<file path="src/rtl/alu_muldiv_pkg.sv">
// Shared types for the iterative RV32M multiply/divide unit: funct3 op codes,
// FSM states and operand-signedness helpers.
package riscy_pkg;

  typedef enum logic [2:0] {
    OP_MUL    = 3'b000,
    OP_MULH   = 3'b001,
    OP_MULHSU = 3'b010,
    OP_MULHU  = 3'b011,
    OP_DIV    = 3'b100,
    OP_DIVU   = 3'b101,
    OP_REM    = 3'b110,
    OP_REMU   = 3'b111
  } muldiv_op_e;

  typedef enum logic [1:0] {
    ST_IDLE,
    ST_CALC,
    ST_DONE
  } muldiv_state_e;

  function automatic logic op_signed_a(muldiv_op_e op);
    return (op == OP_MULH) || (op == OP_MULHSU) || (op == OP_DIV) || (op == OP_REM);
  endfunction

  function automatic logic op_signed_b(muldiv_op_e op);
    return (op == OP_MULH) || (op == OP_DIV) || (op == OP_REM);
  endfunction

endpackage

</file>
<file path="src/rtl/alu_muldiv_step.sv">
// One radix-2 bit step, purely combinational: shift-add for multiply
// (LSB-first on {hi,lo}) or restoring subtract for divide (MSB-first on {hi,lo}).
module muldiv_step #(
  parameter int XLEN = 32
) (
  input  logic            is_div,
  input  logic [XLEN-1:0] b,
  input  logic [XLEN-1:0] hi_i,
  input  logic [XLEN-1:0] lo_i,
  output logic [XLEN-1:0] hi_o,
  output logic [XLEN-1:0] lo_o
);

  logic [XLEN:0]   sum;
  logic [XLEN:0]   rem_sh;
  logic [XLEN-1:0] diff;
  logic            ge;

  always_comb begin
    sum    = {1'b0, hi_i} + (lo_i[0] ? {1'b0, b} : '0);
    rem_sh = {hi_i, lo_i[XLEN-1]};
    ge     = rem_sh >= {1'b0, b};
    // When ge holds the true difference is below b, so XLEN bits suffice.
    diff   = rem_sh[XLEN-1:0] - b;
    if (is_div) begin
      hi_o = ge ? diff : rem_sh[XLEN-1:0];
      lo_o = {lo_i[XLEN-2:0], ge};
    end else begin
      hi_o = sum[XLEN:1];
      lo_o = {sum[0], lo_i[XLEN-1:1]};
    end
  end

endmodule

</file>
<file path="src/rtl/alu_muldiv.sv">
// Iterative RV M-extension unit: XLEN/STEP edges per op, 0 extra for div-by-zero/overflow.
// Single request in flight; result held in DONE until out_ready, in_ready only in IDLE.
module alu_muldiv
  import riscy_pkg::*;
#(
  parameter int XLEN = 32,
  parameter int STEP = 1
) (
  input  logic            clk,
  input  logic            rst,
  input  logic            in_valid,
  output logic            in_ready,
  input  logic [2:0]      funct3,
  input  logic [XLEN-1:0] rs1,
  input  logic [XLEN-1:0] rs2,
  output logic            out_valid,
  input  logic            out_ready,
  output logic [XLEN-1:0] rd,
  output logic            z
);

  localparam int NITER = XLEN / STEP;
  localparam int CW    = $clog2(NITER) + 1;
  localparam logic [CW-1:0]   LAST    = CW'(NITER - 1);
  localparam logic [XLEN-1:0] MOST_NEG = {1'b1, {(XLEN-1){1'b0}}};

  muldiv_state_e   state_q, state_d;
  muldiv_op_e      op_q, op_d, op_in;
  logic            neg_q, neg_d;
  logic [XLEN-1:0] hi_q, hi_d, lo_q, lo_d, b_q, b_d;
  logic [CW-1:0]   cnt_q, cnt_d;
  logic [XLEN-1:0] rd_q, rd_d;
  logic            z_q, z_d;

  logic [XLEN-1:0]   hi_c [STEP+1];
  logic [XLEN-1:0]   lo_c [STEP+1];
  logic              sa, sb, div_zero, div_ovf;
  logic [XLEN-1:0]   a_mag, b_mag, fast_res, res;
  logic [2*XLEN-1:0] prod_fix;

  assign hi_c[0] = hi_q;
  assign lo_c[0] = lo_q;

  for (genvar g = 0; g < STEP; g++) begin : g_step
    muldiv_step #(.XLEN(XLEN)) u_step (
      .is_div (op_q[2]),
      .b      (b_q),
      .hi_i   (hi_c[g]),
      .lo_i   (lo_c[g]),
      .hi_o   (hi_c[g+1]),
      .lo_o   (lo_c[g+1])
    );
  end

  always_comb begin
    op_in    = muldiv_op_e'(funct3);
    sa       = op_signed_a(op_in) & rs1[XLEN-1];
    sb       = op_signed_b(op_in) & rs2[XLEN-1];
    a_mag    = sa ? -rs1 : rs1;
    b_mag    = sb ? -rs2 : rs2;
    div_zero = op_in[2] && (rs2 == '0);
    div_ovf  = (op_in == OP_DIV || op_in == OP_REM) && (rs1 == MOST_NEG) && (rs2 == '1);
    // Divide-by-zero and overflow results are known at accept; bit1 selects REM/REMU.
    if (div_zero) fast_res = op_in[1] ? rs1 : '1;
    else          fast_res = op_in[1] ? '0 : rs1;

    // Sign fix-up on the final step's outputs, applied in the same edge.
    prod_fix = neg_q ? -{hi_c[STEP], lo_c[STEP]} : {hi_c[STEP], lo_c[STEP]};
    case (op_q)
      OP_MUL:                        res = prod_fix[XLEN-1:0];
      OP_MULH, OP_MULHSU, OP_MULHU:  res = prod_fix[2*XLEN-1:XLEN];
      OP_DIV, OP_DIVU:               res = neg_q ? -lo_c[STEP] : lo_c[STEP];
      default:                       res = neg_q ? -hi_c[STEP] : hi_c[STEP];
    endcase
  end

  always_comb begin
    state_d = state_q;
    op_d    = op_q;
    neg_d   = neg_q;
    hi_d    = hi_q;
    lo_d    = lo_q;
    b_d     = b_q;
    cnt_d   = cnt_q;
    rd_d    = rd_q;
    z_d     = z_q;
    case (state_q)
      ST_IDLE: begin
        if (in_valid) begin
          op_d  = op_in;
          cnt_d = '0;
          if (div_zero || div_ovf) begin
            rd_d    = fast_res;
            z_d     = (fast_res == '0);
            state_d = ST_DONE;
          end else begin
            hi_d    = '0;
            lo_d    = a_mag;
            b_d     = b_mag;
            neg_d   = (op_in == OP_REM) ? sa : (sa ^ sb);
            state_d = ST_CALC;
          end
        end
      end
      ST_CALC: begin
        hi_d  = hi_c[STEP];
        lo_d  = lo_c[STEP];
        cnt_d = cnt_q + CW'(1);
        if (cnt_q == LAST) begin
          rd_d    = res;
          z_d     = (res == '0);
          state_d = ST_DONE;
        end
      end
      ST_DONE: begin
        if (out_ready) begin
          z_d     = 1'b0;
          state_d = ST_IDLE;
        end
      end
      default: state_d = ST_IDLE;
    endcase
  end

  always_ff @(posedge clk or posedge rst) begin
    if (rst) begin
      state_q <= ST_IDLE;
      op_q    <= OP_MUL;
      neg_q   <= 1'b0;
      hi_q    <= '0;
      lo_q    <= '0;
      b_q     <= '0;
      cnt_q   <= '0;
      rd_q    <= '0;
      z_q     <= 1'b0;
    end else begin
      state_q <= state_d;
      op_q    <= op_d;
      neg_q   <= neg_d;
      hi_q    <= hi_d;
      lo_q    <= lo_d;
      b_q     <= b_d;
      cnt_q   <= cnt_d;
      rd_q    <= rd_d;
      z_q     <= z_d;
    end
  end

  assign in_ready  = (state_q == ST_IDLE);
  assign out_valid = (state_q == ST_DONE);
  assign rd        = rd_q;
  assign z         = z_q;

endmodule
</file>
<file path="config.mk">
export PLATFORM = ihp-sg13g2
export DESIGN_NAME = alu_muldiv
export DESIGN_NICKNAME = d
export VERILOG_FILES = /design/src/rtl/alu_muldiv_pkg.sv /design/src/rtl/alu_muldiv_step.sv /design/src/rtl/alu_muldiv.sv
export SDC_FILE = /design/constraint.sdc
export NUM_CORES = 1
export LEC_CHECK = 0
export BUFFER_PORTS_ARGS = -buffer_cell sg13g2_buf_2
export CORE_MARGIN = 20
export CORE_UTILIZATION = 60
export CTS_BUF_LIST = sg13g2_buf_8
export CTS_CLUSTER_DIAMETER = 120
export DETAILED_ROUTE_END_ITERATION = 12
export GPL_ROUTABILITY_DRIVEN = 1
export PLACE_DENSITY = 0.78
export SLEW_MARGIN = 20
export SYNTH_ARGS = -nofsm -noshare
export SYNTH_HDL_FRONTEND = slang
export SYNTH_SLANG_ARGS = --single-unit
</file>
<file path="constraint.sdc">
create_clock -name clk -period 4.4 [get_ports clk]
set_input_delay 0 -clock clk [delete_from_list [all_inputs] [get_ports clk]]
set_output_delay 0 -clock clk [all_outputs]
set_load 0.05 [all_outputs]
</file>
# == Yosys cells after proc, flatten, opt, wreduce, memory -nomap -nowiden ==
# Cells that the tools add are included.
# totals
register_bits,141
latchBits,0
mem_bits_rw,0
romBits,0
output_inout_bits,35
elab_cells,103
memories,0
# classes
n_addsub,8
mul,0
div_mod_pow,0
order_cmp,1
n_eq_ne,19
n_shift,0
muxes,36
bitwise,4
reduce_logical,26
# op_table
cell,count
two-way mux 32 bit,18
case mux 32 bit (2 select lines),3
negation 32 bit,4
logical NOT 32 bit,3
case mux 32 bit (3 select lines),1
equality test 32 bit (second input constant),2
two-way mux 64 bit,1
negation 64 bit,1
adder 32 x 33 -> 33 bit,1
greater-or-equal comparator 33 x 32 -> 1 bit,1
subtractor 32 bit,1
equality test 3 bit (second input constant),4
case mux 6 bit (2 select lines),1
equality test 3 x 2 -> 1 bit (second input constant),3
AND reduction 3 bit,3
two-way mux 2 bit,4
logical OR 1 bit,7
adder 6 x 1 -> 6 bit (second input constant),1
equality test 3 x 1 -> 1 bit (second input constant),2
equality test 6 x 5 -> 1 bit (second input constant),1
two-way mux 6 bit,1
inequality test 2 bit (second input constant),3
case mux 2 bit (3 select lines),1
two-way mux 1 bit,5
17 further kinds,22

# == Depth between registers and ports, before layout ==
# Gate-level depths: netlist (run 1).
# logic_depth
word_depth,9
depth_mapped,28

# == Modules after synthesis ==
# From an unflattened synthesis (run 1), not the netlist that was laid out.
# unflattened
hier_cells,2308
hier_area_um2,27977.7
# modules_own_cells
mod,n_inst,cells_per_inst,area_per_inst_um2,seq_area_each_um2
alu_muldiv,1,1400,18882.8,6907.4
muldiv_step,1,908,9094.9,0.0

# == Worst setup path after synthesis (run 1) ==
# OpenSTA, ideal clock, no wires.
# synth_timing
path_kind,reg-to-reg
startpoint,reg b_q[9]
endpoint,"reg z_q, in the netlist z"
t_arrival_ns,3.135
path_slack_ns,1.137
path_stages_with_launch,29
path_buffers,11
period_less_slack_ns,3.263
cell_sequence,dfrbpq_1 -> buf_4 -> nor2b_1 -> buf_2 -> or3_1 -> buf_1 -> nor3_1 -> nand4_1 -> buf_4 -> and3_2 -> buf_8 -> o21ai_1 -> buf_4 -> a221oi_1 -> buf_2 -> a221oi_1 -> buf_2 -> nand3_1 -> buf_2 -> buf_2 -> nor3_1 -> buf_2 -> nand2_1 -> nor3_1 -> mux2_1 -> nor4_1 -> and3_1 -> nand4_1 -> o21ai_1
# synth_via
elab_chain_len,9
word_cells_on_any_way,17
cone_classes,5 x add/sub; 1 x order compare; 10 x mux; 1 x reduce/logical
# synth_lines
element,line,text
"start, declared",alu_muldiv.sv:30,"logic [XLEN-1:0] hi_q, hi_d, lo_q, lo_d, b_q, b_d;"
"start signal, assigned",alu_muldiv.sv:132,b_q <= '0;
"start signal, assigned",alu_muldiv.sv:142,b_q <= b_d;
"two-way mux 32 bit, or another cell as far along",alu_muldiv_step.sv:20,"sum = {1'b0, hi_i} + (lo_i[0] ? {1'b0, b} : '0);"
adder 32 x 33 -> 33 bit or two-way mux 32 bit (tied branches),"alu_muldiv_step.sv:20, alu_muldiv_step.sv:26",
two-way mux 32 bit,alu_muldiv_step.sv:25,if (is_div) begin
negation 64 bit or negation 32 bit (tied branches),"alu_muldiv.sv:68, alu_muldiv.sv:73",
two-way mux 64 bit or two-way mux 32 bit (tied branches),"alu_muldiv.sv:68, alu_muldiv.sv:73",
case mux 32 bit (3 select lines) (*),alu_muldiv.sv:69,case (op_q)
logical NOT 32 bit (*),alu_muldiv.sv:111,z_d = (res == '0);
two-way mux 1 bit (*),alu_muldiv.sv:109,if (cnt_q == LAST) begin
case mux 1 bit (3 select lines) (*),alu_muldiv.sv:87,case (state_q)
"end signal, assigned",alu_muldiv.sv:145,z_q <= z_d;
"end, declared",alu_muldiv.sv:33,"logic z_q, z_d;"
# Mark *: on every way between the ends. The rest lies on a longest branch, timed or not. The select of a mux whose other input is x is not followed.
# A chain may end at the register's enable or synchronous reset.

# == Final worst setup path (run 1) ==
# layout_timing
startpoint,reg hi_q[12]
endpoint,"reg z_q, in the netlist z"
# layout_via
elab_chain_len,9
word_cells_on_any_way,16
cone_classes,5 x add/sub; 1 x order compare; 9 x mux; 1 x reduce/logical
# layout_lines
element,line,text
"start, declared",alu_muldiv.sv:30,
"start signal, assigned",alu_muldiv.sv:140,hi_q <= hi_d;
subtractor 32 bit or greater-or-equal comparator 33 x 32 -> 1 bit (tied branches),"alu_muldiv_step.sv:24, alu_muldiv_step.sv:22",
two-way mux 32 bit,alu_muldiv_step.sv:26,hi_o = ge ? diff : rem_sh[XLEN-1:0];
two-way mux 32 bit,alu_muldiv_step.sv:25,
negation 64 bit or negation 32 bit (tied branches),"alu_muldiv.sv:68, alu_muldiv.sv:73",
two-way mux 64 bit or two-way mux 32 bit (tied branches),"alu_muldiv.sv:68, alu_muldiv.sv:73",
case mux 32 bit (3 select lines) (*),alu_muldiv.sv:69,
logical NOT 32 bit (*),alu_muldiv.sv:111,
two-way mux 1 bit (*),alu_muldiv.sv:109,
case mux 1 bit (3 select lines) (*),alu_muldiv.sv:87,
# Marks and branches as above.

==> qor.txt, run 1 <==
Post-synth top area cell - dfrbpq_1
Full die area - 0.0751 mm2
Clk sink count - 141
Cts bufs inserted - 49
I/O Buffers - 105
CP Max Fanout - 8
Max Cap Viol - 0
Setup violators final - 0
Sequential area share after synthesis - 0.210
Register bit count reported by yosys - 141
Filler cells - 2938
CP required - 4.59 ns
Ys flop type - dfrbpq_1
Vias in the first global route - 19777
Max-slew violation count - 0
Share of cells above drive strength 1 - 0.0647
Commonest non-fill, non-tap cells in the layout - nor2_1, nand2_1, o21ai_1
Initial DRC Count - 1777
Total GRT Usage - 0.152
Fin Setup TNS - 0 ns
Final Hold Fails - 0
Gr ovfl total - 0
Later-pin clock latency in the skew report - 0.32 ns
Violated checks - max-fanout violations
Drt first pass iters - 5
Clock Tree Root - buf_8
Post-route ant nets - 0
Setup CP Type - reg2reg
First-pass GRT wire length - 136000 um
Status - finished, violations left
Worst setup SP type - register
TAP cells - 0
Commonest non-fill, non-tap cell in the layout - nor2_1
Routability cong. - 0.612
Placed Cells - 2806
Non-Filler Instances - 2905
Cells along the critical path - nor2b_1 > nor3_2 > a221oi_1 > nand3b_1 > nand3_1 > a21o_1 > buf_1 > nand3_1 > a21oi_1 > a22oi_1 > or4_1 > or4_1 > o21ai_1 > mux2_1 > nor4_1 > buf_1 > and3_1 > nand4_1 > o21ai_1
Post-synth top area share - 0.210
Initial antenna violation count - 0
Clock Skews - 0.0110 ns
Synth Cell Area - 0.0329 mm2
Setup slack at placement - 0.304 ns
Min-Delay Path Class - in2reg
Die X - 274 um
H-tree lvl count - 5
Yosys warns - 1
Clk slew on worst S/H paths - 0.04 ns
Area of the multi-input gates - 0.0220 mm2
Netlist cell types - 36
NumNets Final - 2965
DR WL/cell - 30.9 um
Area contributors post-synth - dfrbpq_1, o21ai_1, nor2_1
Critical Path AT - 4.38 ns
Least-Margin Pin Slew - 0.570 ns
Max frequency - 0.239 GHz
RSZ-0062 raised after global routing - false
DP HPWL - 72500 um
Finished Cell Area - 0.0343 mm2
Placement Cell Area - 0.0325 mm2
Initial Util - 0.610
Largest net degree at the start of global routing - 17
FF/Latch Area - 0.00691 mm2
# resized after CTS - 0
CTS tree - done
Pins over their fanout limit - 1
Syn_area_per_cell - 11.7 um2
Total number of vias - 21189
Core area - 0.0539 mm2
Setup ws final - 0.214 ns
Maximum clock path buffer count - 3
Mapped Nets - 2874
Std cell rows - 61
Ant diodes - 0
Via density - 7.29
Clock period minus worst slack - 4.19 ns
Routed wire length - 89900 um
Post-route DRC - 0
Slowest-stage cell, CP - nand3b_1
Cell count after synthesis - 2803
Slowest stage delay, CP - 0.34 ns
Period utilization - 0.951
Layout area overhead - 4.19%
Relative slew margins - 0.773
# IOs - 106
Crit path capture type - register
DIE HEIGHT - 274 um
==> registers in the layout, indices dropped and copies added, names as in the netlist <==
register,count
state_q,2
b_q,32
lo_q,32
cnt_q,6
neg_q,1
op_q,3
rd,32
hi_q,32
z,1
==> synthesized netlist by cell type (all sizes together) (19+ instances only) <==
cell / instances
a21o: 47
a21oi: 210
a221oi: 79
a22oi: 48
and2: 55
and3: 44
and4: 20
buf: 379
dfrbpq: 141
inv: 100
mux2: 77
nand2: 302
nand2b: 77
nand3: 86
nand3b: 19
nand4: 60
nor2: 310
nor2b: 51
nor3: 102
nor4: 48
o21ai: 280
or2: 29
or3: 34
xnor2: 140
xor2: 49
==> path summary, 6_finish.rpt <==
check | from | to | slack [ns] | depth (start not counted)
min in group asynchronous | rst | b_q[16] | 0.07 | 2
min reg2reg | lo_q[23] | lo_q[23] | 0.30 | 2
max | hi_q[12] | z | 0.21 | 19
max in group asynchronous | rst | hi_q[23] | 3.10 | 6
max reg2reg | hi_q[12] | z | 0.21 | 19
min | rs1[13] | lo_q[13] | 0.03 | 5
==> area by class of cell <==
type                            count  area share
Multi-Input combinational cell   2183       0.643
Clock inverter                     13     0.00207
Clock buffer                       49      0.0337
Sequential cell                   141       0.202
Inverter                          100      0.0159
Timing Repair Buffer              419       0.103
==> what timing repair did <==
item,CTS,global route
setup endpoints to repair,0,2
hold buffers,32,0
hold endpoints to repair,30,0
setup buffers,0,5
==> stage by stage <==
| step | hold slack (ns) | util |
|---|---|---|
| 2_1_floorplan | 0.125 | - |
| 3_3_place_gp | 0.203 | 0.602 |
| 3_5_place_dp | 0.209 | 0.602 |
| 4_1_cts | 0.00352 | 0.635 |
| 5_1_grt | 0.00448 | 0.636 |
| 6_report | 0.0269 | 0.636 |
==> routing by layer <==
metal	global-route usage	routed length [um]	vias up	part of all wire
Metal2	0.356	39500	9857	0.44
Metal3	0.247	41100	1413	0.46
Metal1	-	-	9854	-
Metal5	0.00330	924	-	0.010
Metal4	0.0130	8410	65	0.094
==> logic make-up (layout without fill, tap and decap cells) <==
logic type | Yosys count | in the layout | synth area share
multiplexers | 77 | 77 | 0.0425
XOR/XNOR | 189 | 189 | 0.0834
flip-flops | 141 | 141 | 0.210
buffers and inverters | 479 | 581 | 0.120
AND/OR/NAND/NOR | 1253 | 1253 | 0.339
AO/OA/AOI/OAI | 664 | 664 | 0.205
==> critical path, delay by kind of cell (launching register included) <==
kind	cells	cell delay, ns
buffers and inverters	2	0.40
AOI/OAI and AO/OA	6	0.96
DFF	1	0.30
muxes	1	0.21
and+or+nand+nor	10	2.17
Power of run 1 is left out: the tool's default activity adds up to more than one toggle a clock period on the data nets, which glitch-free logic cannot reach.
==> run 2, diff against run 1 <==
--- a/config.mk
+++ b/config.mk
@@ -13,6 +13,7 @@
 export DETAILED_ROUTE_END_ITERATION = 12
 export GPL_ROUTABILITY_DRIVEN = 1
 export PLACE_DENSITY = 0.78
+export RECOVER_POWER = 100
 export SLEW_MARGIN = 20
 export SYNTH_ARGS = -nofsm -noshare
 export SYNTH_HDL_FRONTEND = slang
==> run 2 against run 1 <==
The flow still finishes with violations (max-fanout violations). Routed wire length decreased by 0.15%. Worst setup slack improved by 0.067 ns. Design area decreased by 0.31%. Register-to-register slack improved by 0.07 ns. Die area unchanged. First-iteration DRC count decreased by 3.1%. Core utilization decreased by 0.20 points. Via count decreased by 0.26%. Hold slack improved by 0.0062 ns. Non-clock buffer count unchanged. Maximum frequency increased by 1.6%. Critical path type unchanged. Critical endpoint unchanged. Largest cell class unchanged.
==> qor.txt, run 2 (synthesis gave the netlist of run 1 again) <==
Ant diodes - 0 (unchanged)
H-tree lvl count - 5 (unchanged)
Most frequent CP cell - o21ai_1
Min-Delay Path Class - in2reg (unchanged)
Routability cong. - 0.612 (unchanged)
Maximum clock path buffer count - 3 (unchanged)
Post-route DRC - 0 (unchanged)
GRT Metal4 Usage - 0.0130 (unchanged)
Clk slew on worst S/H paths - 0.04 ns (about the same)
Initial DRC Count - 1722 (was 1777)
Layout area overhead - 3.87% (was 4.19%)
Full die area - 0.0751 mm2 (unchanged)
Max frequency - 0.243 GHz (was 0.239 GHz)
Setup slack at placement - 0.304 ns (unchanged)
Post-route ant nets - 0 (unchanged)
Period utilization - 0.936 (was 0.951)
CP required - 4.59 ns (about the same)
Crit path max-delay family - simple AND/OR/NAND/NOR gates (unchanged)
Later-pin clock latency in the skew report - 0.32 ns (about the same)
DIE HEIGHT - 274 um (unchanged)
Clock Tree Root - buf_8 (unchanged)
Drt first pass iters - 5 (unchanged)
Setup ws final - 0.281 ns (was 0.214 ns)
Final Hold Fails - 0 (unchanged)
Largest net degree at the start of global routing - 17 (unchanged)
Vias in the first global route - 19777 (unchanged)
Routed wire length - 89800 um (was 89900 um)
Pins over their fanout limit - 1 (unchanged)
Commonest non-fill, non-tap cells in the layout - buf_1, nor2_1, nand2_1 (was nor2_1, nand2_1, o21ai_1)
Max Cap Viol - 0 (unchanged)
Slowest-stage cell, CP - nor4_2 (was nand3b_1)
Std cell rows - 61 (unchanged)
Setup violators final - 0 (unchanged)
Cells along the critical path - nor2b_1 > o21ai_1 > a221oi_1 > nand3b_1 > nand3_1 > a21o_1 > buf_1 > and4_1 > nor3_1 > nand3b_1 > nor4_2 > o21ai_1 > o21ai_1 > mux2_1 > nor4_1 > buf_1 > and3_1 > nand4_1 > o21ai_1 (was nor2b_1 > nor3_2 > a221oi_1 > nand3b_1 > nand3_1 > a21o_1 > buf_1 > nand3_1 > a21oi_1 > a22oi_1 > or4_1 > or4_1 > o21ai_1 > mux2_1 > nor4_1 > buf_1 > and3_1 > nand4_1 > o21ai_1)
Bufs and invs on worst path - 2 (unchanged)
Violated checks - max-fanout violations (unchanged)
Least-Margin Pin Slew - 0.584 ns (was 0.570 ns)
Clock period minus worst slack - 4.12 ns (was 4.19 ns)
# resized after CTS - 0 (unchanged)
Clock Skews - 0.0109 ns (was 0.0110 ns)
First-pass GRT wire length - 136000 um (unchanged)
RSZ-0062 raised after global routing - false (unchanged)
Gr busiest metal - Metal2 (unchanged)
Core area - 0.0539 mm2 (unchanged)
Crit path capture type - register (unchanged)
TAP cells - 0 (unchanged)
Setup CP Type - reg2reg (unchanged)
Cts bufs inserted - 49 (unchanged)
Commonest non-fill, non-tap cell in the layout - buf_1 (was nor2_1)
DP HPWL - 72500 um (unchanged)
NumNets Final - 2965 (unchanged)
Status - finished, violations left (unchanged)
Via density - 7.27 (was 7.29)
Grt Metal3 use - 0.247 (unchanged)
Relative slew margins - 0.767 (was 0.773)
Gr ovfl total - 0 (unchanged)
# IOs - 106 (unchanged)
Die X - 274 um (unchanged)
Critical Path AT - 4.31 ns (was 4.38 ns)
Clk sink count - 141 (unchanged)
Initial antenna violation count - 0 (unchanged)
Worst setup SP type - register (unchanged)
Slowest stage delay, CP - 0.32 ns (was 0.34 ns)
I/O Buffers - 105 (unchanged)
CTS tree - done (unchanged)
Total number of vias - 21133 (was 21189)
Fin Setup TNS - 0 ns (unchanged)
Share of cells above drive strength 1 - 0.0506 (was 0.0647)
Max-slew violation count - 0 (unchanged)
Grt Metal2 use - 0.356 (unchanged)
DR WL/cell - 30.9 um (about the same)
CP Max Fanout - 8 (unchanged)
Initial Util - 0.610 (unchanged)
Total GRT Usage - 0.152 (unchanged)
[run 2: metal layers]
metal | vias to the layer above | wire, um
Metal5 | - | 971
Metal4 | 62 | 8600
Metal3 | 1421 | 40900
Metal2 | 9794 | 39300
Metal1 | 9856 | -
[run 2: path summary, 6_finish.rpt]
check,depth (start not counted),endpoint,from,slack (ns)
setup / recovery,19,z,b_q[12],0.28
hold / removal,5,lo_q[28],rs1[28],0.03
setup reg to reg,19,z,b_q[12],0.28
hold reg to reg,2,rd[24],rd[24],0.30
max in group asynchronous,6,hi_q[23],rst,3.12
min in group asynchronous,2,b_q[16],rst,0.06
[run 2: worst reg2reg max path, delay by kind of cell, from the launching register on]
| kind | cells | stage delay [ns] |
|---|---|---|
| DFF | 1 | 0.26 |
| buffers and inverters | 2 | 0.31 |
| AOI/OAI and AO/OA | 6 | 1.13 |
| and+or+nand+nor | 10 | 2.09 |
| muxes | 1 | 0.21 |
[run 2: metrics by stage]
step,hold WS [ns],cell area (um2),cells,util
floorplan,0.125,32900,2803,-
global placement,0.203,32500,2806,0.602
detailed placement,0.209,32500,2806,0.602
CTS,0.00352,34200,2900,0.635
global route,0.00448,34200,2905,0.634
finish,0.0331,34200,2905,0.634
[run 2: layout make-up]
type                            count  area [um2]
Multi-Input combinational cell   2183       22000
Timing Repair Buffer              419        3480
Clock inverter                     13        70.8
Clock buffer                       49        1160
Fill cell                        2967       19700
Sequential cell                   141        6910
Inverter                          100         546
[run 2: timing repair]
item,in CTS,in global routing
endpoints found under the setup margin,0,2
setup buffers,0,5
hold endpoints to repair,30,0
hold buffers,32,0
Power of run 2 is left out for the same reason.
